The PDK used here is ASAP7 with modified .lib files: the timing, capacitance and power values were changed, while the .lef, .gds and wire RC files are unchanged. All results below are for the modified .lib, and differ from what the original PDK gives.

--- src/rtl/fpu_pkg.sv ---
// Shared types for the FPU special-case stage: operation codes, per-operand
// classification record and the canonical quiet-NaN builder.
package fpu_pkg;

   localparam int QNAN_MAX_W = 128;

   typedef enum logic [1:0] {
      OP_ADD = 2'b00,
      OP_SUB = 2'b01,
      OP_MUL = 2'b10
   } op_e;

   typedef struct packed {
      logic zero;
      logic inf;
      logic nan;
      logic snan;
      logic sign;
   } fp_class_t;

   // Quiet NaN: sign 0, exponent all-ones, fraction MSB set, rest zero.
   // Built wide and truncated by the caller to its own operand width.
   function automatic logic [QNAN_MAX_W-1:0] make_qnan(input int exp_w, input int man_w);
      logic [QNAN_MAX_W-1:0] q;
      q = '0;
      for (int i = 0; i < QNAN_MAX_W; i++) begin
         if ((i >= man_w - 1) && (i < man_w + exp_w)) begin
            q[i] = 1'b1;
         end
      end
      return q;
   endfunction

endpackage

--- src/rtl/fpu_classify.sv ---
// Classifies one IEEE-style operand into zero / Inf / NaN / sNaN plus sign.
// Subnormals (exponent zero, fraction non-zero) are treated as zero.
module fpu_classify
   import fpu_pkg::*;
#(
   parameter int EXP_W = 8,
   parameter int MAN_W = 23
) (
   input  logic [EXP_W+MAN_W:0] i_x,
   output fp_class_t            o_cls
);

   logic [EXP_W-1:0] w_exp;
   logic [MAN_W-1:0] w_frac;
   logic             w_exp_ones;
   logic             w_frac_zero;

   assign w_exp       = i_x[MAN_W +: EXP_W];
   assign w_frac      = i_x[MAN_W-1:0];
   assign w_exp_ones  = &w_exp;
   assign w_frac_zero = (w_frac == '0);

   always_comb begin
      o_cls      = '0;
      o_cls.sign = i_x[EXP_W+MAN_W];
      o_cls.zero = (w_exp == '0);
      o_cls.inf  = w_exp_ones & w_frac_zero;
      o_cls.nan  = w_exp_ones & ~w_frac_zero;
      o_cls.snan = w_exp_ones & ~w_frac_zero & ~w_frac[MAN_W-1];
   end

endmodule

--- src/rtl/fpu_special_case_pipe.sv ---
// Single-register pipeline stage that resolves IEEE special cases (NaN, Inf,
// zero) for add/sub/mul, with a sticky invalid flag and a special-event counter.
module fpu_special_case_pipe
   import fpu_pkg::*;
#(
   parameter int EXP_W = 8,
   parameter int MAN_W = 23,
   parameter int TAG_W = 4,
   parameter int CNT_W = 16,
   localparam int W    = 1 + EXP_W + MAN_W
) (
   input  logic             clk,
   input  logic             rst,
   input  logic             in_valid,
   output logic             in_ready,
   input  logic [1:0]       op,
   input  logic [W-1:0]     a,
   input  logic [W-1:0]     b,
   input  logic [TAG_W-1:0] tag_in,
   output logic             out_valid,
   input  logic             out_ready,
   output logic             special_valid,
   output logic [W-1:0]     special_res,
   output logic [TAG_W-1:0] tag_out,
   output logic             flag_invalid,
   input  logic             flag_clr,
   output logic [CNT_W-1:0] event_cnt
);

   localparam logic [W-1:0]     QNAN     = W'(make_qnan(EXP_W, MAN_W));
   localparam logic [EXP_W-1:0] EXP_ONES = '1;
   localparam logic [MAN_W-1:0] FRAC_0   = '0;
   localparam logic [EXP_W-1:0] EXP_0    = '0;

   fp_class_t        w_cls_a;
   fp_class_t        w_cls_b;
   op_e              w_op;
   logic             w_sb_eff;
   logic             w_mul_sign;
   logic             w_special;
   logic             w_invalid;
   logic [W-1:0]     w_res;
   logic             w_accept;
   logic             w_xfer_special;

   logic             r_valid;
   logic             r_special;
   logic [W-1:0]     r_res;
   logic [TAG_W-1:0] r_tag;
   logic             r_flag;
   logic [CNT_W-1:0] r_cnt;

   fpu_classify #(.EXP_W(EXP_W), .MAN_W(MAN_W)) u_class_a (
      .i_x   (a),
      .o_cls (w_cls_a)
   );

   fpu_classify #(.EXP_W(EXP_W), .MAN_W(MAN_W)) u_class_b (
      .i_x   (b),
      .o_cls (w_cls_b)
   );

   // Code 2'b11 falls outside the enum and lands in the add path below.
   assign w_op       = op_e'(op);
   assign w_sb_eff   = w_cls_b.sign ^ (w_op == OP_SUB);
   assign w_mul_sign = w_cls_a.sign ^ w_cls_b.sign;

   always_comb begin
      w_special = 1'b0;
      w_res     = '0;
      w_invalid = w_cls_a.snan | w_cls_b.snan;
      if (w_op == OP_MUL) begin
         if (w_cls_a.nan || w_cls_b.nan) begin
            w_special = 1'b1;
            w_res     = QNAN;
         end else if ((w_cls_a.inf && w_cls_b.zero) || (w_cls_a.zero && w_cls_b.inf)) begin
            w_special = 1'b1;
            w_res     = QNAN;
            w_invalid = 1'b1;
         end else if (w_cls_a.inf || w_cls_b.inf) begin
            w_special = 1'b1;
            w_res     = {w_mul_sign, EXP_ONES, FRAC_0};
         end else if (w_cls_a.zero || w_cls_b.zero) begin
            w_special = 1'b1;
            w_res     = {w_mul_sign, EXP_0, FRAC_0};
         end
      end else begin
         if (w_cls_a.nan || w_cls_b.nan) begin
            w_special = 1'b1;
            w_res     = QNAN;
         end else if (w_cls_a.inf && w_cls_b.inf) begin
            w_special = 1'b1;
            if (w_cls_a.sign != w_sb_eff) begin
               w_res     = QNAN;
               w_invalid = 1'b1;
            end else begin
               w_res = {w_cls_a.sign, EXP_ONES, FRAC_0};
            end
         end else if (w_cls_a.inf) begin
            w_special = 1'b1;
            w_res     = {w_cls_a.sign, EXP_ONES, FRAC_0};
         end else if (w_cls_b.inf) begin
            w_special = 1'b1;
            w_res     = {w_sb_eff, EXP_ONES, FRAC_0};
         end else if (w_cls_a.zero && w_cls_b.zero) begin
            w_special = 1'b1;
            w_res     = {w_cls_a.sign & w_sb_eff, EXP_0, FRAC_0};
         end else if (w_cls_a.zero) begin
            w_special = 1'b1;
            w_res     = {w_sb_eff, b[W-2:0]};
         end else if (w_cls_b.zero) begin
            w_special = 1'b1;
            w_res     = {w_cls_a.sign, a[W-2:0]};
         end
      end
   end

   // in_ready depends only on registered state and out_ready.
   assign in_ready       = !r_valid || out_ready;
   assign w_accept       = in_valid && in_ready;
   assign w_xfer_special = r_valid && out_ready && r_special;

   always_ff @(posedge clk) begin
      if (rst) begin
         r_valid   <= 1'b0;
         r_special <= 1'b0;
         r_res     <= '0;
         r_tag     <= '0;
         r_flag    <= 1'b0;
         r_cnt     <= '0;
      end else begin
         if (in_ready) begin
            r_valid   <= in_valid;
            r_special <= in_valid && w_special;
            r_res     <= in_valid ? w_res : '0;
            if (in_valid) begin
               r_tag <= tag_in;
            end
         end

         if (w_accept && w_invalid) begin
            r_flag <= 1'b1;
         end else if (flag_clr) begin
            r_flag <= 1'b0;
         end

         // A clear in the same cycle as a counted transfer drops that count.
         if (flag_clr) begin
            r_cnt <= '0;
         end else if (w_xfer_special && (r_cnt != '1)) begin
            r_cnt <= r_cnt + 1'b1;
         end
      end
   end

   assign out_valid     = r_valid;
   assign special_valid = r_special;
   assign special_res   = r_res;
   assign tag_out       = r_tag;
   assign flag_invalid  = r_flag;
   assign event_cnt     = r_cnt;

endmodule

--- config.mk ---
export PLATFORM = asap7
export DESIGN_NAME = fpu_special_case_pipe
export DESIGN_NICKNAME = d
export VERILOG_FILES = /design/src/rtl/fpu_pkg.sv /design/src/rtl/fpu_classify.sv /design/src/rtl/fpu_special_case_pipe.sv
export SDC_FILE = /design/constraint.sdc
export NUM_CORES = 1
export LEC_CHECK = 0
export BUFFER_PORTS_ARGS = -buffer_cell BUFx2_ASAP7_75t_R
export CORE_MARGIN = 1.2
export CORE_UTILIZATION = 30
export CORNER = TC
export DETAILED_ROUTE_END_ITERATION = 10
export PLACE_DENSITY_LB_ADDON = 0.15
export SYNTH_ARGS = -nofsm -noshare
export SYNTH_HDL_FRONTEND = slang
export SYNTH_SLANG_ARGS = --single-unit
export TC_NLDM_LIB_FILES = /design/modified/asap7sc7p5t_AO_RVT_TT_nldm_211120.lib /design/modified/asap7sc7p5t_INVBUF_RVT_TT_nldm_220122.lib /design/modified/asap7sc7p5t_OA_RVT_TT_nldm_211120.lib /design/modified/asap7sc7p5t_SIMPLE_RVT_TT_nldm_211120.lib /design/modified/asap7sc7p5t_SEQ_RVT_TT_nldm_220123.lib
--- constraint.sdc ---
# times in ps, capacitances in fF
create_clock -name clk -period 260 [get_ports clk]
set_input_delay 52 -clock clk [delete_from_list [all_inputs] [get_ports clk]]
set_output_delay 52 -clock clk [all_outputs]
set_load 0.5 [all_outputs]
--- asap7_excerpts/config.mk ---
# From asap7/config.mk (excerpt)
# The design's config.mk overrides what is set with ?=.
export DONT_USE_CELLS          = *x1p*_ASAP7* *xp*_ASAP7*
export DONT_USE_CELLS          += SDF* ICG*
export PLACE_DENSITY ?= 0.60
export MIN_ROUTING_LAYER       ?= M2
export MIN_CLK_ROUTING_LAYER   ?= M4
export MAX_ROUTING_LAYER       ?= M7
--- asap7_excerpts/tech.lef ---
# From asap7/lef/asap7_tech_1x_201209.lef (excerpt)
LAYER M2
  TYPE ROUTING ;
  DIRECTION HORIZONTAL ;
  WIDTH 0.018 ;
  PITCH 0.045 0.036 ;
END M2
LAYER M3
  TYPE ROUTING ;
  DIRECTION VERTICAL ;
  PITCH 0.036 ;
  WIDTH 0.018 ;
END M3
LAYER M4
  TYPE ROUTING ;
  DIRECTION HORIZONTAL ;
  PITCH 0.048 ;
  WIDTH 0.024 ;
END M4
LAYER M5
  TYPE ROUTING ;
  DIRECTION VERTICAL ;
  PITCH 0.048 ;
  WIDTH 0.024 ;
END M5
LAYER M6
  TYPE ROUTING ;
  DIRECTION HORIZONTAL ;
  PITCH 0.064 ;
  WIDTH 0.032 ;
END M6
LAYER M7
  TYPE ROUTING ;
  DIRECTION VERTICAL ;
  PITCH 0.064 ;
  WIDTH 0.032 ;
  TYPE ROUTING ;
  DIRECTION VERTICAL ;
END M7
# From asap7/lef/asap7sc7p5t_28_R_1x_220121a.lef (excerpt)
SITE asap7sc7p5t
  CLASS CORE ;
  SIZE 0.054 BY 0.270 ;
END asap7sc7p5t
--- asap7_excerpts/setRC.tcl ---
# From asap7/setRC.tcl (excerpt)
# Resistance in kohm and capacitance in fF, per um of wire. Final timing uses extracted values instead.
set_layer_rc -layer M2 -resistance 4.62311E-02 -capacitance 1.84542E-01
set_layer_rc -layer M3 -resistance 3.63251E-02 -capacitance 1.53955E-01
set_layer_rc -layer M4 -resistance 2.03083E-02 -capacitance 1.89434E-01
set_layer_rc -layer M5 -resistance 1.93005E-02 -capacitance 1.71593E-01
set_layer_rc -layer M6 -resistance 1.18619E-02 -capacitance 1.76146E-01
set_layer_rc -layer M7 -resistance 1.25311E-02 -capacitance 1.47030E-01
set_wire_rc -signal -resistance 3.23151E-02 -capacitance 1.73323E-01
set_wire_rc -clock -resistance 5.13971E-02 -capacitance 1.44549E-01
--- asap7_excerpts/modified/cells.lib ---
/* modified .lib: these are not the original PDK's values */
/* Excerpt of the modified library that the flow read. Cells: for some kinds of gate, the type with
   the most instances after synthesis of the first run. Some cells of the worst setup path after
   synthesis of the first run are included. Some of that path's arcs have their delay table, with
   only the index points near the path's slews and loads. Of an arc's conditions, only those that
   set its delay on the path are kept. Further tables are examples, with their first few index
   points only. All files have the units and conditions of the first. Other cells, attributes and
   tables are omitted. */
/* /design/modified/asap7sc7p5t_AO_RVT_TT_nldm_211120.lib (modified) */
library (asap7sc7p5t_AO_RVT_TT_nldm_211120) {
  delay_model : table_lookup;
  capacitive_load_unit (1,ff);
  leakage_power_unit : "1pW";
  time_unit : "1ps";
  voltage_unit : "1V";
  input_threshold_pct_fall : 50;
  input_threshold_pct_rise : 50;
  nom_voltage : 0.7;
  output_threshold_pct_fall : 50;
  output_threshold_pct_rise : 50;
  slew_lower_threshold_pct_fall : 10;
  slew_lower_threshold_pct_rise : 10;
  slew_upper_threshold_pct_fall : 90;
  slew_upper_threshold_pct_rise : 90;
  lu_table_template (delay_template_7x7_x1) {
    variable_1 : input_net_transition;
    variable_2 : total_output_net_capacitance;
  }
  power_lut_template (power_template_7x7_x1) {
    variable_1 : input_transition_time;
    variable_2 : total_output_net_capacitance;
  }
  cell (AO33x2_ASAP7_75t_R) {
    area : 0.1458;
    pin (Y) {
      direction : output;
      function : "(A1 * A2 * A3) + (B1 * B2 * B3)";
      timing () {
        related_pin : "A2";
        timing_sense : positive_unate;
        timing_type : combinational;
        when : "(A1 * A3 * B1 * B2 * !B3)";
        cell_fall (delay_template_7x7_x1) {
          index_1 ("10, 20");
          index_2 ("1.44, 2.88, 5.76");
          values ( \
            "31.8888, 35.1381, 40.2594", \
            "33.928, 37.1641, 42.3064" \
          );
        }
      }
    }
    pin (A1) {
      direction : input;
      capacitance : 0.463126;
      rise_capacitance : 0.45854;
      fall_capacitance : 0.463126;
    }
    pin (A2) {
      direction : input;
      capacitance : 0.403228;
      rise_capacitance : 0.403228;
      fall_capacitance : 0.400467;
    }
    pin (A3) {
      direction : input;
      capacitance : 0.434435;
      rise_capacitance : 0.434435;
      fall_capacitance : 0.431216;
    }
    pin (B1) {
      direction : input;
      capacitance : 0.493919;
      rise_capacitance : 0.493572;
      fall_capacitance : 0.493919;
    }
    pin (B2) {
      direction : input;
      capacitance : 0.439815;
      rise_capacitance : 0.439815;
      fall_capacitance : 0.433157;
    }
    pin (B3) {
      direction : input;
      capacitance : 0.459692;
      rise_capacitance : 0.459692;
      fall_capacitance : 0.452393;
    }
  }
  cell (AOI22x1_ASAP7_75t_R) {
    area : 0.1458;
    leakage_power () {
      value : 153.418;
    }
    pin (Y) {
      direction : output;
      function : "(!A1 * !B1) + (!A1 * !B2) + (!A2 * !B1) + (!A2 * !B2)";
      internal_power () {
        related_pin : "B2";
        when : "(!A1 * !A2 * B1)";
        rise_power (power_template_7x7_x1) {
          index_1 ("5, 10");
          index_2 ("0.72, 1.44");
          values ( \
            "0.252527, 0.254909", \
            "0.247668, 0.250616" \
          );
        }
      }
    }
    pin (A1) {
      direction : input;
      capacitance : 1.00697;
      rise_capacitance : 1.00697;
      fall_capacitance : 0.990469;
    }
    pin (A2) {
      direction : input;
      capacitance : 1.13314;
      rise_capacitance : 1.13309;
      fall_capacitance : 1.13314;
    }
    pin (B1) {
      direction : input;
      capacitance : 0.918808;
      rise_capacitance : 0.918808;
      fall_capacitance : 0.917921;
    }
    pin (B2) {
      direction : input;
      capacitance : 1.05407;
      rise_capacitance : 1.0409;
      fall_capacitance : 1.05407;
    }
  }
}
/* /design/modified/asap7sc7p5t_INVBUF_RVT_TT_nldm_220122.lib (modified) */
library (asap7sc7p5t_INVBUF_RVT_TT_nldm_211120) {
  lu_table_template (delay_template_7x7_x1) {
    variable_1 : input_net_transition;
    variable_2 : total_output_net_capacitance;
  }
  cell (BUFx2_ASAP7_75t_R) {
    area : 0.0729;
    leakage_power () {
      value : 148.704;
    }
    pin (Y) {
      direction : output;
      function : "A";
      timing () {
        related_pin : "A";
        timing_sense : positive_unate;
        timing_type : combinational;
        cell_fall (delay_template_7x7_x1) {
          index_1 ("5, 10");
          index_2 ("1.44, 2.88, 5.76");
          values ( \
            "12.1895, 14.2017, 17.6751", \
            "13.3018, 15.3283, 18.8021" \
          );
        }
      }
    }
    pin (A) {
      direction : input;
      capacitance : 0.582364;
      rise_capacitance : 0.582364;
      fall_capacitance : 0.582311;
    }
  }
  cell (INVx1_ASAP7_75t_R) {
    area : 0.04374;
    leakage_power () {
      value : 90.0395;
    }
    pin (Y) {
      direction : output;
      function : "!A";
      timing () {
        related_pin : "A";
        timing_sense : negative_unate;
        timing_type : combinational;
        cell_rise (delay_template_7x7_x1) {
          index_1 ("5, 10");
          index_2 ("0.72, 1.44, 2.88");
          values ( \
            "4.76593, 6.79046, 10.7471", \
            "6.00256, 8.01497, 11.9459" \
          );
        }
      }
    }
    pin (A) {
      direction : input;
      capacitance : 0.632327;
      rise_capacitance : 0.632327;
      fall_capacitance : 0.63204;
    }
  }
}
/* /design/modified/asap7sc7p5t_OA_RVT_TT_nldm_211120.lib (modified) */
library (asap7sc7p5t_OA_RVT_TT_nldm_211120) {
  lu_table_template (delay_template_7x7_x1) {
    variable_1 : input_net_transition;
    variable_2 : total_output_net_capacitance;
  }
  power_lut_template (power_template_7x7_x1) {
    variable_1 : input_transition_time;
    variable_2 : total_output_net_capacitance;
  }
  cell (OAI22x1_ASAP7_75t_R) {
    area : 0.1458;
    leakage_power () {
      value : 232.246;
    }
    pin (Y) {
      direction : output;
      function : "(!A1 * !A2) + (!B1 * !B2)";
      timing () {
        related_pin : "A1";
        timing_sense : negative_unate;
        timing_type : combinational;
        cell_rise (delay_template_7x7_x1) {
          index_1 ("5, 10");
          index_2 ("0.72, 1.44");
          values ( \
            "6.60742, 8.49894", \
            "7.40454, 9.3017" \
          );
        }
      }
      internal_power () {
        related_pin : "B2";
        when : "(!A1 * A2 * !B1)";
        rise_power (power_template_7x7_x1) {
          index_1 ("5, 10, 20");
          index_2 ("0.72, 1.44");
          values ( \
            "0.275674, 0.276276", \
            "0.27131, 0.271415", \
            "0.267633, 0.269086" \
          );
        }
      }
    }
    pin (A1) {
      direction : input;
      capacitance : 1.24151;
      rise_capacitance : 1.2229;
      fall_capacitance : 1.24151;
    }
    pin (A2) {
      direction : input;
      capacitance : 1.40151;
      rise_capacitance : 1.40151;
      fall_capacitance : 1.3993;
    }
    pin (B1) {
      direction : input;
      capacitance : 1.13535;
      rise_capacitance : 1.1334;
      fall_capacitance : 1.13535;
    }
    pin (B2) {
      direction : input;
      capacitance : 1.30128;
      rise_capacitance : 1.30128;
      fall_capacitance : 1.28331;
    }
  }
}
/* /design/modified/asap7sc7p5t_SIMPLE_RVT_TT_nldm_211120.lib (modified) */
library (asap7sc7p5t_SIMPLE_RVT_TT_nldm_211120) {
  lu_table_template (delay_template_7x7_x1) {
    variable_1 : input_net_transition;
    variable_2 : total_output_net_capacitance;
  }
  cell (AND2x2_ASAP7_75t_R) {
    area : 0.08748;
    leakage_power () {
      value : 218.688;
    }
    pin (Y) {
      direction : output;
      function : "(A * B)";
      timing () {
        related_pin : "A";
        timing_sense : positive_unate;
        timing_type : combinational;
        cell_rise (delay_template_7x7_x1) {
          index_1 ("5, 10");
          index_2 ("1.44, 2.88, 5.76");
          values ( \
            "14.3238, 16.9651, 21.5541", \
            "15.2166, 17.85, 22.4566" \
          );
        }
      }
    }
    pin (A) {
      direction : input;
      capacitance : 0.478493;
      rise_capacitance : 0.478493;
      fall_capacitance : 0.465402;
    }
    pin (B) {
      direction : input;
      capacitance : 0.521059;
      rise_capacitance : 0.520765;
      fall_capacitance : 0.521059;
    }
  }
  cell (NAND2x1_ASAP7_75t_R) {
    area : 0.08748;
    leakage_power () {
      value : 132.291;
    }
    pin (Y) {
      direction : output;
      function : "(!A) + (!B)";
      timing () {
        related_pin : "A";
        timing_sense : negative_unate;
        timing_type : combinational;
        cell_rise (delay_template_7x7_x1) {
          index_1 ("5, 10");
          index_2 ("0.72, 1.44");
          values ( \
            "5.81118, 7.47113", \
            "6.7718, 8.48624" \
          );
        }
      }
    }
    pin (A) {
      direction : input;
      capacitance : 1.01989;
      rise_capacitance : 1.01989;
      fall_capacitance : 0.98259;
    }
    pin (B) {
      direction : input;
      capacitance : 1.02004;
      rise_capacitance : 1.01851;
      fall_capacitance : 1.02004;
    }
  }
  cell (NOR2x1_ASAP7_75t_R) {
    area : 0.08748;
    leakage_power () {
      value : 134.583;
    }
    pin (Y) {
      direction : output;
      function : "(!A * !B)";
      timing () {
        related_pin : "A";
        timing_sense : negative_unate;
        timing_type : combinational;
        cell_rise (delay_template_7x7_x1) {
          index_1 ("5, 10");
          index_2 ("0.72, 1.44, 2.88");
          values ( \
            "6.45732, 8.40936, 12.2549", \
            "7.50346, 9.4709, 13.3364" \
          );
        }
      }
    }
    pin (A) {
      direction : input;
      capacitance : 1.24169;
      rise_capacitance : 1.19504;
      fall_capacitance : 1.24169;
    }
    pin (B) {
      direction : input;
      capacitance : 1.2613;
      rise_capacitance : 1.2613;
      fall_capacitance : 1.25824;
    }
  }
  cell (OR3x1_ASAP7_75t_R) {
    area : 0.08748;
    pin (Y) {
      direction : output;
      function : "(A) + (B) + (C)";
      timing () {
        related_pin : "B";
        timing_sense : positive_unate;
        timing_type : combinational;
        cell_fall (delay_template_7x7_x1) {
          index_1 ("5, 10, 20");
          index_2 ("0.72, 1.44");
          values ( \
            "24.4129, 27.616", \
            "25.4278, 28.619", \
            "27.5598, 30.7523" \
          );
        }
      }
    }
    pin (A) {
      direction : input;
      capacitance : 0.597424;
      rise_capacitance : 0.597424;
      fall_capacitance : 0.595306;
    }
    pin (B) {
      direction : input;
      capacitance : 0.558593;
      rise_capacitance : 0.54716;
      fall_capacitance : 0.558593;
    }
    pin (C) {
      direction : input;
      capacitance : 0.558881;
      rise_capacitance : 0.546383;
      fall_capacitance : 0.558881;
    }
  }
  cell (OR4x1_ASAP7_75t_R) {
    area : 0.10206;
    leakage_power () {
      value : 92.38;
    }
    pin (Y) {
      direction : output;
      function : "(A) + (B) + (C) + (D)";
    }
    pin (A) {
      direction : input;
      capacitance : 0.602137;
      rise_capacitance : 0.602137;
      fall_capacitance : 0.598423;
    }
    pin (B) {
      direction : input;
      capacitance : 0.557374;
      rise_capacitance : 0.546485;
      fall_capacitance : 0.557374;
    }
    pin (C) {
      direction : input;
      capacitance : 0.553255;
      rise_capacitance : 0.542399;
      fall_capacitance : 0.553255;
    }
    pin (D) {
      direction : input;
      capacitance : 0.572904;
      rise_capacitance : 0.56034;
      fall_capacitance : 0.572904;
    }
  }
  cell (OR5x1_ASAP7_75t_R) {
    area : 0.11664;
    pin (Y) {
      direction : output;
      function : "(A) + (B) + (C) + (D) + (E)";
      timing () {
        related_pin : "E";
        timing_sense : positive_unate;
        timing_type : combinational;
        cell_fall (delay_template_7x7_x1) {
          index_1 ("5, 10, 20");
          index_2 ("1.44, 2.88");
          values ( \
            "44.4874, 50.9345", \
            "45.4354, 51.9198", \
            "47.1174, 53.5965" \
          );
        }
      }
    }
    pin (A) {
      direction : input;
      capacitance : 0.521828;
      rise_capacitance : 0.521828;
      fall_capacitance : 0.52045;
    }
    pin (B) {
      direction : input;
      capacitance : 0.474364;
      rise_capacitance : 0.462738;
      fall_capacitance : 0.474364;
    }
    pin (C) {
      direction : input;
      capacitance : 0.472686;
      rise_capacitance : 0.460727;
      fall_capacitance : 0.472686;
    }
    pin (D) {
      direction : input;
      capacitance : 0.473322;
      rise_capacitance : 0.461611;
      fall_capacitance : 0.473322;
    }
    pin (E) {
      direction : input;
      capacitance : 0.511003;
      rise_capacitance : 0.498444;
      fall_capacitance : 0.511003;
    }
  }
  cell (XNOR2x2_ASAP7_75t_R) {
    area : 0.16038;
    leakage_power () {
      value : 241.268;
    }
    pin (Y) {
      direction : output;
      function : "(A * B) + (!A * !B)";
      timing () {
        related_pin : "A";
        timing_sense : positive_unate;
        timing_type : combinational;
        when : "B";
        cell_rise (delay_template_7x7_x1) {
          index_1 ("5, 10, 20");
          index_2 ("1.44, 2.88");
          values ( \
            "16.5346, 19.3251", \
            "17.4064, 20.1965", \
            "19.1039, 21.8848" \
          );
        }
      }
    }
    pin (A) {
      direction : input;
      capacitance : 0.962928;
      rise_capacitance : 0.958709;
      fall_capacitance : 0.962928;
    }
    pin (B) {
      direction : input;
      capacitance : 0.930945;
      rise_capacitance : 0.930945;
      fall_capacitance : 0.827412;
    }
  }
}
/* /design/modified/asap7sc7p5t_SEQ_RVT_TT_nldm_220123.lib (modified) */
library (asap7sc7p5t_SEQ_RVT_TT_nldm_220123) {
  lu_table_template (delay_template_7x7) {
    variable_1 : input_net_transition;
    variable_2 : total_output_net_capacitance;
  }
  power_lut_template (passive_power_template_7x1) {
    variable_1 : input_transition_time;
  }
  cell (DFFHQNx1_ASAP7_75t_R) {
    area : 0.2916;
    leakage_power () {
      value : 199.871;
    }
    pin (QN) {
      direction : output;
      function : "IQN";
      timing () {
        related_pin : "CLK";
        timing_sense : non_unate;
        timing_type : rising_edge;
        cell_rise (delay_template_7x7) {
          index_1 ("5, 10, 20");
          index_2 ("0.72, 1.44");
          values ( \
            "26.7248, 29.5023", \
            "27.7084, 30.4891", \
            "29.5657, 32.3472" \
          );
        }
      }
    }
    pin (CLK) {
      direction : input;
      capacitance : 0.41302;
      rise_capacitance : 0.412786;
      fall_capacitance : 0.41302;
      internal_power () {
        when : "(!D * !QN)";
        fall_power (passive_power_template_7x1) {
          index_1 ("5, 10");
          values ( \
            "0.413163, 0.410692" \
          );
        }
      }
    }
    pin (D) {
      direction : input;
      capacitance : 0.486175;
      rise_capacitance : 0.486175;
      fall_capacitance : 0.483464;
    }
    ff (IQN,IQNN) {
      clocked_on : "CLK";
      next_state : "!D";
    }
  }
}
Results with the modified .lib:
=== Use of the excerpt's cells after synthesis of the first run ===
{| class="wikitable"
|+ Cells by type
! cell type !! count !! area of all instances (um^2)
|-
| INVx1 || 63 || 2.756
|-
| DFFHQNx1 || 55 || 16.038
|-
| AND2x2 || 29 || 2.537
|-
| AOI22x1 || 22 || 3.208
|-
| OAI22x1 || 22 || 3.208
|-
| OR4x1 || 20 || 2.041
|-
| BUFx2 || 20 || 1.458
|-
| OR3x1 || 13 || 1.137
|-
| NAND2x1 || 12 || 1.050
|-
| NOR2x1 || 8 || 0.700
|-
| OR5x1 || 7 || 0.816
|-
| XNOR2x2 || 5 || 0.802
|-
| AO33x2 || 1 || 0.146
|-
| other types (16) || 85 || 9.375
|-
| all cells || 362 || 45.271
|}

=== Slew, load and delay along the worst setup path after synthesis of the first run ===
Ideal clock, no wire load.

* Path type: input port to flip-flop
* Arrival at the input port: 52.0 ps

{| class="wikitable"
|+ Arcs
! cell type !! pins !! edge in and out !! input transition (ps) !! output load (fF) !! cell delay (ps)
|-
| OR4x1 || D to Y || fall to fall || 0.0 || 0.51 || 30.7
|-
| OR5x1 || E to Y || fall to fall || 11.2 || 2.09 || 48.6
|-
| OR3x1 || C to Y || fall to fall || 23.3 || 0.75 || 28.4
|-
| AO33x2 || A2 to Y || fall to fall || 11.0 || 0.56 || 30.1
|-
| OR3x1 || B to Y || fall to fall || 9.6 || 0.43 || 24.1
|-
| AO32x1 || A3 to Y || fall to fall || 8.9 || 0.58 || 23.3
|-
| BUFx2 || A to Y || fall to fall || 8.5 || 0.48 || 11.6
|}

* Arrival time: 248.8 ps
* Required time: 257.4 ps
* Slack: 8.6 ps

Results with the modified .lib:
==> results.toml, run 1 <==
[route]
dr_total_vias = 3903
drtAntennaViolNets = 0
drc = 0
viasPerCell = 6.72
wl_mm = 1.20
drt_pass1_iterations = 4
wl_per_cell_um = 2.06
dr.first_iter.drc_count = 103

[sta]
worst_pin_slew_ps = 83.0
skew_ps = 2.49
finalSetupViolCount = 0
rsz0062_at_grt = "false"
hold_viol_final = 0
maxSlewViolCount = 0
clock.fmax_mhz = 4190
period_minus_slack_ps = 239
setup_tns_ps = 0
fin_crit_sh = 0.919
slew_headroom = 0.740

[setup_path]
endpoint_kind = "flop"
cp_max_fo = 5
required_ps = 296
path_class = "flop to flop"
crit_path_start_kind = "flop"
arrival_ps = 275

[clocking]
cts_htree_levels = 2
clkTransAtPathRegs_ps = 18
cts.repair.resized = 0
cts_num_sinks = 55
clk_latency_ps = 39
cts_buffers = 5
cts_tree = "built"
post-cts-setup-buffer-count = 0
cts-hold-fix-buffers = 0
ctsLongestPathBuffers = 2
ctsRootBufferMaster = "BUFx4"

[power_and_ir_drop]
static-leakage-power_nw = 62.1
power_mw = 0.393
power_density_mw_per_mm2 = 6740
vdd_drop_max_uv = 1880

[floorplanning]
fp.dieW_um = 14.7
dieHeight_um = 14.7
num_rows = 44
start_util = 0.312
dieArea_um2 = 216
ios = 131
coreArea_um2 = 145

[global_routing]
grt-ovfl-total = 0
grt_pass1_vias = 3706
grt_max_degree = 37
gr-usage-all-layers = 0.0670
grt_pass1_wl_mm = 1.84

[run]
cap_violations = 0

[cells_and_area]
final_common_cell = "BUFx2"
finish.net_count = 567
drive_above_1_share = 0.428
final_cell_mix = "131 x BUFx2, 63 x INVx1, 55 x DFFHQNx1"
diodes = 0
area_growth_pct = 28.8
fin_util = 0.402

[yosys]
synth_warnings = 1
syn_area_um2 = 45.3
syn_inst = 362
syn_nets = 437
seq_area_frac_synth = 0.354
ys_types = 29
synth_compound_area_frac = 0.298
synth-xor-area-share = 0.0177
synth_comb_area_leader = "compound AO/OA/AOI/OAI gates"
synth_fa_ha_area_frac = 0
ys_ff_latch = 55
avgSynthCellArea_um2 = 0.125
yosys.area_share.simple = 0.237

[worst_hold_path]
hp-class = "input pin to flop"

[placement]
portBuffers = 130
gp_congestion = 0.536
dp_hpwl_um = 982

[run_status]
status = "complete, no violations"
-- stage by stage --
step,hold slack [ps],std cells,setup WS (ps),area [um2]
2_1_floorplan,31.3,362,8.60,45.3
3_3_place_gp,33.6,573,2.88,57.2
3_5_place_dp,34.0,573,1.28,57.2
4_1_cts,20.6,581,20.0,58.3
5_1_grt,19.5,581,14.4,58.3
6_report,21.6,581,21.2,58.3
-- final timing paths --
path | startpoint | end | slack, ps | cells past startpoint
setup / recovery | event_cnt[8] | event_cnt[14] | 21 | 5
hold / removal | flag_clr | event_cnt[15] | 22 | 2
setup reg to reg | event_cnt[8] | event_cnt[14] | 21 | 5
hold reg to reg | event_cnt[3] | event_cnt[3] | 33 | 1
-- synthesized netlist by cell type --
cell,n,share of area
INVx1,63,0.061
DFFHQNx1,55,0.35
AND2x2,29,0.056
AOI22x1,22,0.071
OAI22x1,22,0.071
BUFx2,20,0.032
OR4x1,20,0.045
AO21x1,17,0.033
OA211x2,15,0.039
OR3x1,13,0.025
NAND2x1,12,0.023
AND3x1,10,0.019
AO22x1,9,0.026
OAI21x1,9,0.023
NOR2x1,8,0.015
OR5x1,7,0.018
XNOR2x2,5,0.018
AND4x1,4,0.0090
OA21x2,4,0.0090
OR2x2,4,0.0077
AO32x1,3,0.0077
AND5x1,2,0.0052
AOI211x1,2,0.0077
NOR3x1,2,0.0071
AND3x2,1,0.0023
AO33x2,1,0.0032
AOI21x1,1,0.0026
NAND3x1,1,0.0035
OA221x2,1,0.0052
-- metal layers --
metal  routed length, um  up-vias  GRT usage  part of all wire
M7                     0        -          0                 0
M6                     0        0          0                 0
M5                    97        0     0.0381             0.081
M4                   112       78     0.0286             0.094
M3                   508      228      0.118              0.43
M2                   477     2046      0.146              0.40
M1                     -     1551          -                 -
-- layout make-up --
cell class / count / area, um2
multi-input cells: 224 / 25.0
well taps: 88 / 2.57
inverters: 63 / 2.76
fillers: 772 / 86.7
clock buffers: 8 / 1.08
repair buffers: 143 / 10.8
flip-flops and latches: 55 / 16.0
-- state kept, by name (all words and copies together) (netlist names) --
name	count
event_cnt	16
special_res	32
out_valid	1
flag_invalid	1
tag_out	4
special_valid	1
-- report_power, final --
group	switching [mW]	internal, mW	leakage [nW]	total, mW
clock network	0.0759	0.0685	1.54	0.144
registers	0.00105	0.183	10.5	0.184
logic	0.0383	0.0263	50.0	0.0647
total	0.115	0.277	62.1	0.393
-- worst max-delay path, cell delays in order (launching register included) --
cell and delay, ps:
DFFHQNx1 38, OR5x1 42, OR4x1 46, OR5x1 60
OR4x1 37, AND3x2 13
-- logic make-up after synthesis --
kind of cell	count (synthesis)
AOI/OAI and AO/OA	106
buffers and inverters	83
and+or+nand+nor	113
DFF	55
xor gates and xnor gates	5
Note: power is estimated with default switching activity, not from simulation.
==> run 2, diff against run 1 <==
--- a/config.mk
+++ b/config.mk
@@ -13,5 +13,7 @@
 export PLACE_DENSITY_LB_ADDON = 0.15
 export SYNTH_ARGS = -nofsm -noshare
 export SYNTH_HDL_FRONTEND = slang
+export SYNTH_HIERARCHICAL = 1
+export SYNTH_MINIMUM_KEEP_SIZE = 0
 export SYNTH_SLANG_ARGS = --single-unit
 export TC_NLDM_LIB_FILES = /design/modified/asap7sc7p5t_AO_RVT_TT_nldm_211120.lib /design/modified/asap7sc7p5t_INVBUF_RVT_TT_nldm_220122.lib /design/modified/asap7sc7p5t_OA_RVT_TT_nldm_211120.lib /design/modified/asap7sc7p5t_SIMPLE_RVT_TT_nldm_211120.lib /design/modified/asap7sc7p5t_SEQ_RVT_TT_nldm_220123.lib
Results with the modified .lib:
==> run 2 against run 1 <==
Effect of this change: routed wire length rose by 8.0%; critical path type is now input pin to flop; synthesized cell count rose by 15%; die area rose by 9.0%; utilization fell by 1.6 points.
==> results.toml, run 2 <==
[run_status]
status = "complete, no violations"

[worst_hold_path]
holdPathEnd = "tag_out[2]"
whs_path_depth = 2
hp-class = "input pin to flop"
hold_path_startpoint = "tag_in[2]"

[route]
wl_m3_um = 583
m2Wirelength_um = 514
drt_pass1_iterations = 2
wl_mm = 1.29
wl_per_cell_um = 2.02
route.m4.wl_um = 134
drtAntennaViolNets = 0
drc = 0
viasPerCell = 6.65
highest_layer = "M5"
dr_total_vias = 4254
dr.first_iter.drc_count = 91

[cells_and_area]
finish.net_count = 621
final_common_cell = "BUFx2"
diodes = 0
largest_reg_flops = 32
multi_input_area_um2 = 29.1
final_cell_mix = "131 x BUFx2, 66 x INVx1, 55 x DFFHQNx1"
drive_above_1_share = 0.410
regArea_um2 = 16.0
area_growth_pct = 25.5
fillers = 881

[yosys]
avgSynthCellArea_um2 = 0.120
ys_types = 36
seq_area_frac_synth = 0.320
synth.most_common_cell = "INVx1"
synth_top_area_share = 0.320
yosysTopAreaCell = "DFFHQNx1"
synth_commonest_cells = "66 x INVx1, 55 x DFFHQNx1, 31 x AND2x2"
synth_top_cells_by_area = "DFFHQNx1 32%, OAI22x1 6.7%, AOI22x1 6.4%, INVx1 5.8%, AND2x2 5.4%"
syn_nets = 492
ys_ff_latch = 55
async_flop_share = 0
syn_inst = 417
synth_warnings = 34
synthFlopType = "DFFHQNx1"
syn_area_um2 = 50.2

[setup_path]
path_class = "input pin to flop"
endpoint_kind = "flop"
cpMostUsedCell = "OR4x1"
arrival_ps = 256
worstRegToRegCells = 5
regToRegSetupSlack_ps = 40
slowest_delay_ps = 40
path_cells = "BUFx2 -> OR4x1 -> OR2x2 -> OA31x2 -> NOR2x1 -> NAND2x1 -> OR4x1 -> BUFx6f -> OAI22x1 -> AND2x2"
reg2reg_to = "event_cnt[12]"
slowest_stage = "OR4x1"
required_ps = 291
crit_path_start_kind = "input pin"
reg2reg_from = "event_cnt[3]"
cp_max_fo = 22

[power_and_ir_drop]
cell_internal_pwr_mw = 0.243
vdd_drop_max_uv = 2020
static-leakage-power_nw = 69.6
power_mw = 0.357
p_seq_frac = 0.512
p_sw_mw = 0.115
p_clk_frac = 0.306
swShare = 0.321
comb_power_share = 0.182
power_density_mw_per_mm2 = 5680

[sta]
maxSlewViolCount = 0
rsz0062_at_grt = "false"
fin_crit_sh = 0.864
hold_viol_final = 0
period_minus_slack_ps = 225
skew_ps = 2.21
slew_headroom = 0.737
holdWs_ps = 33.5
worst_pin_slew_ps = 84.1
clock.fmax_mhz = 4450
setup_slack_ps = 35.4
finalSetupViolCount = 0

[run]
cap_violations = 0

[global_routing]
grt_pass1_wl_mm = 1.99
grt_max_degree = 31
grt_pass1_vias = 4171
grt-ovfl-total = 0
gr-usage-all-layers = 0.0667

[clocking]
ctsRootBufferMaster = "BUFx4"
post-cts-setup-buffer-count = 0
cts_htree_levels = 2
ctsLongestPathBuffers = 2
cts-hold-fix-buffers = 0
cts_buffers = 5
cts_num_sinks = 55
cts_tree = "built"
cts.repair.resized = 0
clkTransAtPathRegs_ps = 18
clk_latency_ps = 39

[floorplanning]
dieHeight_um = 15.3
coreArea_um2 = 163
num_rows = 47
dieArea_um2 = 235
fp.dieW_um = 15.3
ios = 131
start_util = 0.308

[placement]
dp_hpwl_mm = 1.06
portBuffers = 130
gp_congestion = 0.557
place_ws_ps = -2.03
## run 2: critical path, delay by kind of cell
kind | cells | cell delay [ps]
AOI/OAI and AO/OA | 2 | 30
buffers and inverters | 2 | 33
and+or+nand+nor | 6 | 135
## run 2: stage by stage
| stage | area [um2] | utilization | std cells | setup TNS (ps) |
|---|---|---|---|---|
| 2_1_floorplan | 50.2 | - | 417 | 0 |
| 5_1_grt | 62.9 | 0.386 | 640 | 0 |
| 3_5_place_dp | 62.3 | 0.382 | 633 | -26.2 |
| 6_report | 62.9 | 0.386 | 640 | 0 |
| 4_1_cts | 62.9 | 0.386 | 640 | 0 |
| 3_3_place_gp | 62.3 | 0.382 | 633 | -19.0 |
## run 2: cell type report
class                           instances  share of cell area
Tap cell                               94              0.0436
Sequential cell                        55               0.255
Inverter                               68              0.0477
Timing Repair Buffer                  149               0.182
Clock buffer                            6             0.00927
Multi-Input combinational cell        267               0.462
Clock inverter                          1             0.00116
## run 2: kinds of logic (layout without fill, tap and decap cells)
logic type      Yosys count  after routing  synth area share
simple gates            149            149             0.275
compound gates          113            113             0.287
buf+inv                  95            224             0.101
flops                    55             55             0.320
xor+xnor                  5              5            0.0169
## run 2: worst max path at each step
stage,startpoint,to,slack (ps),cells after the start
6_report,a[22],special_res[16],35,10
5_1_grt,a[22],special_res[19],33,10
4_1_cts,a[22],special_res[20],38,10
3_5_place_dp,a[22],special_res[0],-2,10
3_3_place_gp,a[22],special_res[0],-2,10
2_1_floorplan,a[9],special_res[18],4,9
## run 2: power by group through the flow
stage | logic [mW] | clock network [mW] | registers, mW
final | 0.0651 | 0.109 | 0.183
after global routing | 0.0687 | 0.121 | 0.183
after CTS | 0.0656 | 0.114 | 0.183
after detailed placement | 0.0655 | 0 | 0.190
after global placement | 0.0653 | 0 | 0.190
after floorplan | 0.0315 | 0 | 0.190
## run 2: per-layer routing
metal / vias up / track usage
M3: 240 / 0.128
M6: 0 / 0
M2: 2239 / 0.143
M1: 1709 / -
M7: - / 0
M4: 66 / 0.0317
M5: 0 / 0.0226
==> run 3, diff against run 2 <==
--- a/config.mk
+++ b/config.mk
@@ -5,11 +5,11 @@
 export SDC_FILE = /design/constraint.sdc
 export NUM_CORES = 1
 export LEC_CHECK = 0
-export BUFFER_PORTS_ARGS = -buffer_cell BUFx2_ASAP7_75t_R
 export CORE_MARGIN = 1.2
 export CORE_UTILIZATION = 30
 export CORNER = TC
 export DETAILED_ROUTE_END_ITERATION = 10
+export DONT_BUFFER_PORTS = 1
 export PLACE_DENSITY_LB_ADDON = 0.15
 export SYNTH_ARGS = -nofsm -noshare
 export SYNTH_HDL_FRONTEND = slang
Results with the modified .lib:
==> run 3 against run 2 <==
Effect of this change: critical path depth fell by 5; clock skew grew 0.11 ps; power increased by 0.87%.
==> results.toml, run 3 (synthesis gave the netlist of run 2 again) <==
[worst_hold_path]
hold_path_startpoint = "rst"
holdPathEnd = "out_valid"
hp-class = "input pin to flop"
whs_path_depth = 1

[floorplanning]
start_util = 0.308
coreArea_um2 = 163
fp.dieW_um = 15.3
ios = 131
dieHeight_um = 15.3
dieArea_um2 = 235
num_rows = 47

[placement]
place_ws_ps = 8.39
gp_congestion = 0.584
dp_hpwl_mm = 1.04
portBuffers = 0

[sta]
worst_pin_slew_ps = 86.1
maxSlewViolCount = 0
slew_headroom = 0.731
fin_crit_sh = 0.848
setup_slack_ps = 39.4
skew_ps = 2.32
clock.fmax_mhz = 4530
finalSetupViolCount = 0
hold_viol_final = 0
rsz0062_at_grt = "false"
period_minus_slack_ps = 221
setup_tns_ps = 0

[clocking]
cts_num_sinks = 55
cts_buffers = 5
clk_latency_ps = 40
ctsLongestPathBuffers = 2
cts_htree_levels = 2
cts-hold-fix-buffers = 0
cts_tree = "built"
ctsRootBufferMaster = "BUFx4"
clkTransAtPathRegs_ps = 19
post-cts-setup-buffer-count = 0
cts.repair.resized = 0

[cells_and_area]
drive_above_1_share = 0.211
final_cell_mix = "66 x INVx1, 55 x DFFHQNx1, 31 x AND2x2"
finish.net_count = 482
area_growth_pct = 5.84
diodes = 0
final_common_cell = "INVx1"
largest_reg_flops = 32

[setup_path]
crit_path_start_kind = "flop"
cp_max_fo = 8
path_class = "flop to flop"
worstRegToRegCells = 5
endpoint_kind = "flop"
regToRegSetupSlack_ps = 39
reg2reg_to = "event_cnt[12]"
reg2reg_from = "event_cnt[3]"
arrival_ps = 253
required_ps = 293

[route]
wl_mm = 1.28
drc = 0
drtAntennaViolNets = 0
drt_pass1_iterations = 2
dr.first_iter.drc_count = 79
wl_per_cell_um = 2.55
viasPerCell = 7.34
dr_total_vias = 3685

[global_routing]
grt_pass1_wl_mm = 1.90
grt_max_degree = 31
gr-usage-all-layers = 0.0656
grt_pass1_vias = 3674
grt-ovfl-total = 0

[power_and_ir_drop]
comb_power_share = 0.089
static-leakage-power_nw = 55.4
p_sw_mw = 0.101
vdd_drop_max_uv = 2410
p_seq_frac = 0.506
p_clk_frac = 0.405
cell_internal_pwr_mw = 0.259
power_density_mw_per_mm2 = 6790
swShare = 0.280

[run_status]
status = "complete, no violations"

[run]
cap_violations = 0
## run 3: changes by cell type in the layout (fill, tap and decap cells not counted), sizes merged
cell and change:
BUF -137, INV -1
## run 3: final cells by class
| cell class | count | area, um2 |
|---|---|---|
| fillers | 832 | 110 |
| multi-input cells | 267 | 29.1 |
| flip-flops and latches | 55 | 16.0 |
| inverters | 68 | 3.00 |
| well taps | 94 | 2.74 |
| repair buffers | 10 | 1.17 |
| clock buffers | 8 | 1.08 |
## run 3: critical path, cell delays in order (launching register included)
cell	delay (ps)
DFFHQNx1	43
OR3x2	43
OR3x1	48
OR3x2	48
OAI21x1	10
AND3x2	20
## run 3: how the worst max path moves through the flow
stage | from | end | slack, ps | depth (start not counted)
5_1_grt | event_cnt[3] | event_cnt[12] | 33 | 5
2_1_floorplan | a[9] | special_res[18] | 4 | 9
6_report | event_cnt[3] | event_cnt[12] | 39 | 5
3_5_place_dp | a[8] | special_res[5] | 8 | 9
4_1_cts | event_cnt[3] | event_cnt[12] | 40 | 5
3_3_place_gp | a[5] | special_res[0] | 10 | 9
## run 3: routing by layer
layer | track usage | routed length [um] | up-vias | share of wire
M1 | - | - | 1430 | -
M2 | 0.129 | 471 | 1939 | 0.37
M3 | 0.123 | 551 | 256 | 0.43
M4 | 0.0492 | 181 | 60 | 0.14
M5 | 0.0217 | 74 | 0 | 0.058
M6 | 0 | 0 | 0 | 0
M7 | 0 | 0 | - | 0
## run 3: metrics by stage
| step | std cells | cell area (um2) | util | hold WS [ps] | total power [mW] |
|---|---|---|---|---|---|
| detailed placement | 494 | 52.0 | 0.319 | 40.3 | 0.222 |
| CTS | 502 | 53.1 | 0.325 | 9.29 | 0.367 |
| finish | 502 | 53.1 | 0.325 | 11.7 | 0.361 |
| floorplan | 417 | 50.2 | - | 38.5 | 0.221 |
| global placement | 494 | 52.0 | 0.319 | 40.3 | 0.222 |
| global route | 502 | 53.1 | 0.325 | 9.89 | 0.373 |
## run 3: power groups by stage
stage,logic [mW],registers [mW],clock network (mW)
finish,0.0320,0.182,0.146
global route,0.0340,0.182,0.157
CTS,0.0327,0.182,0.152
detailed placement,0.0325,0.190,0
global placement,0.0325,0.190,0
floorplan,0.0315,0.190,0
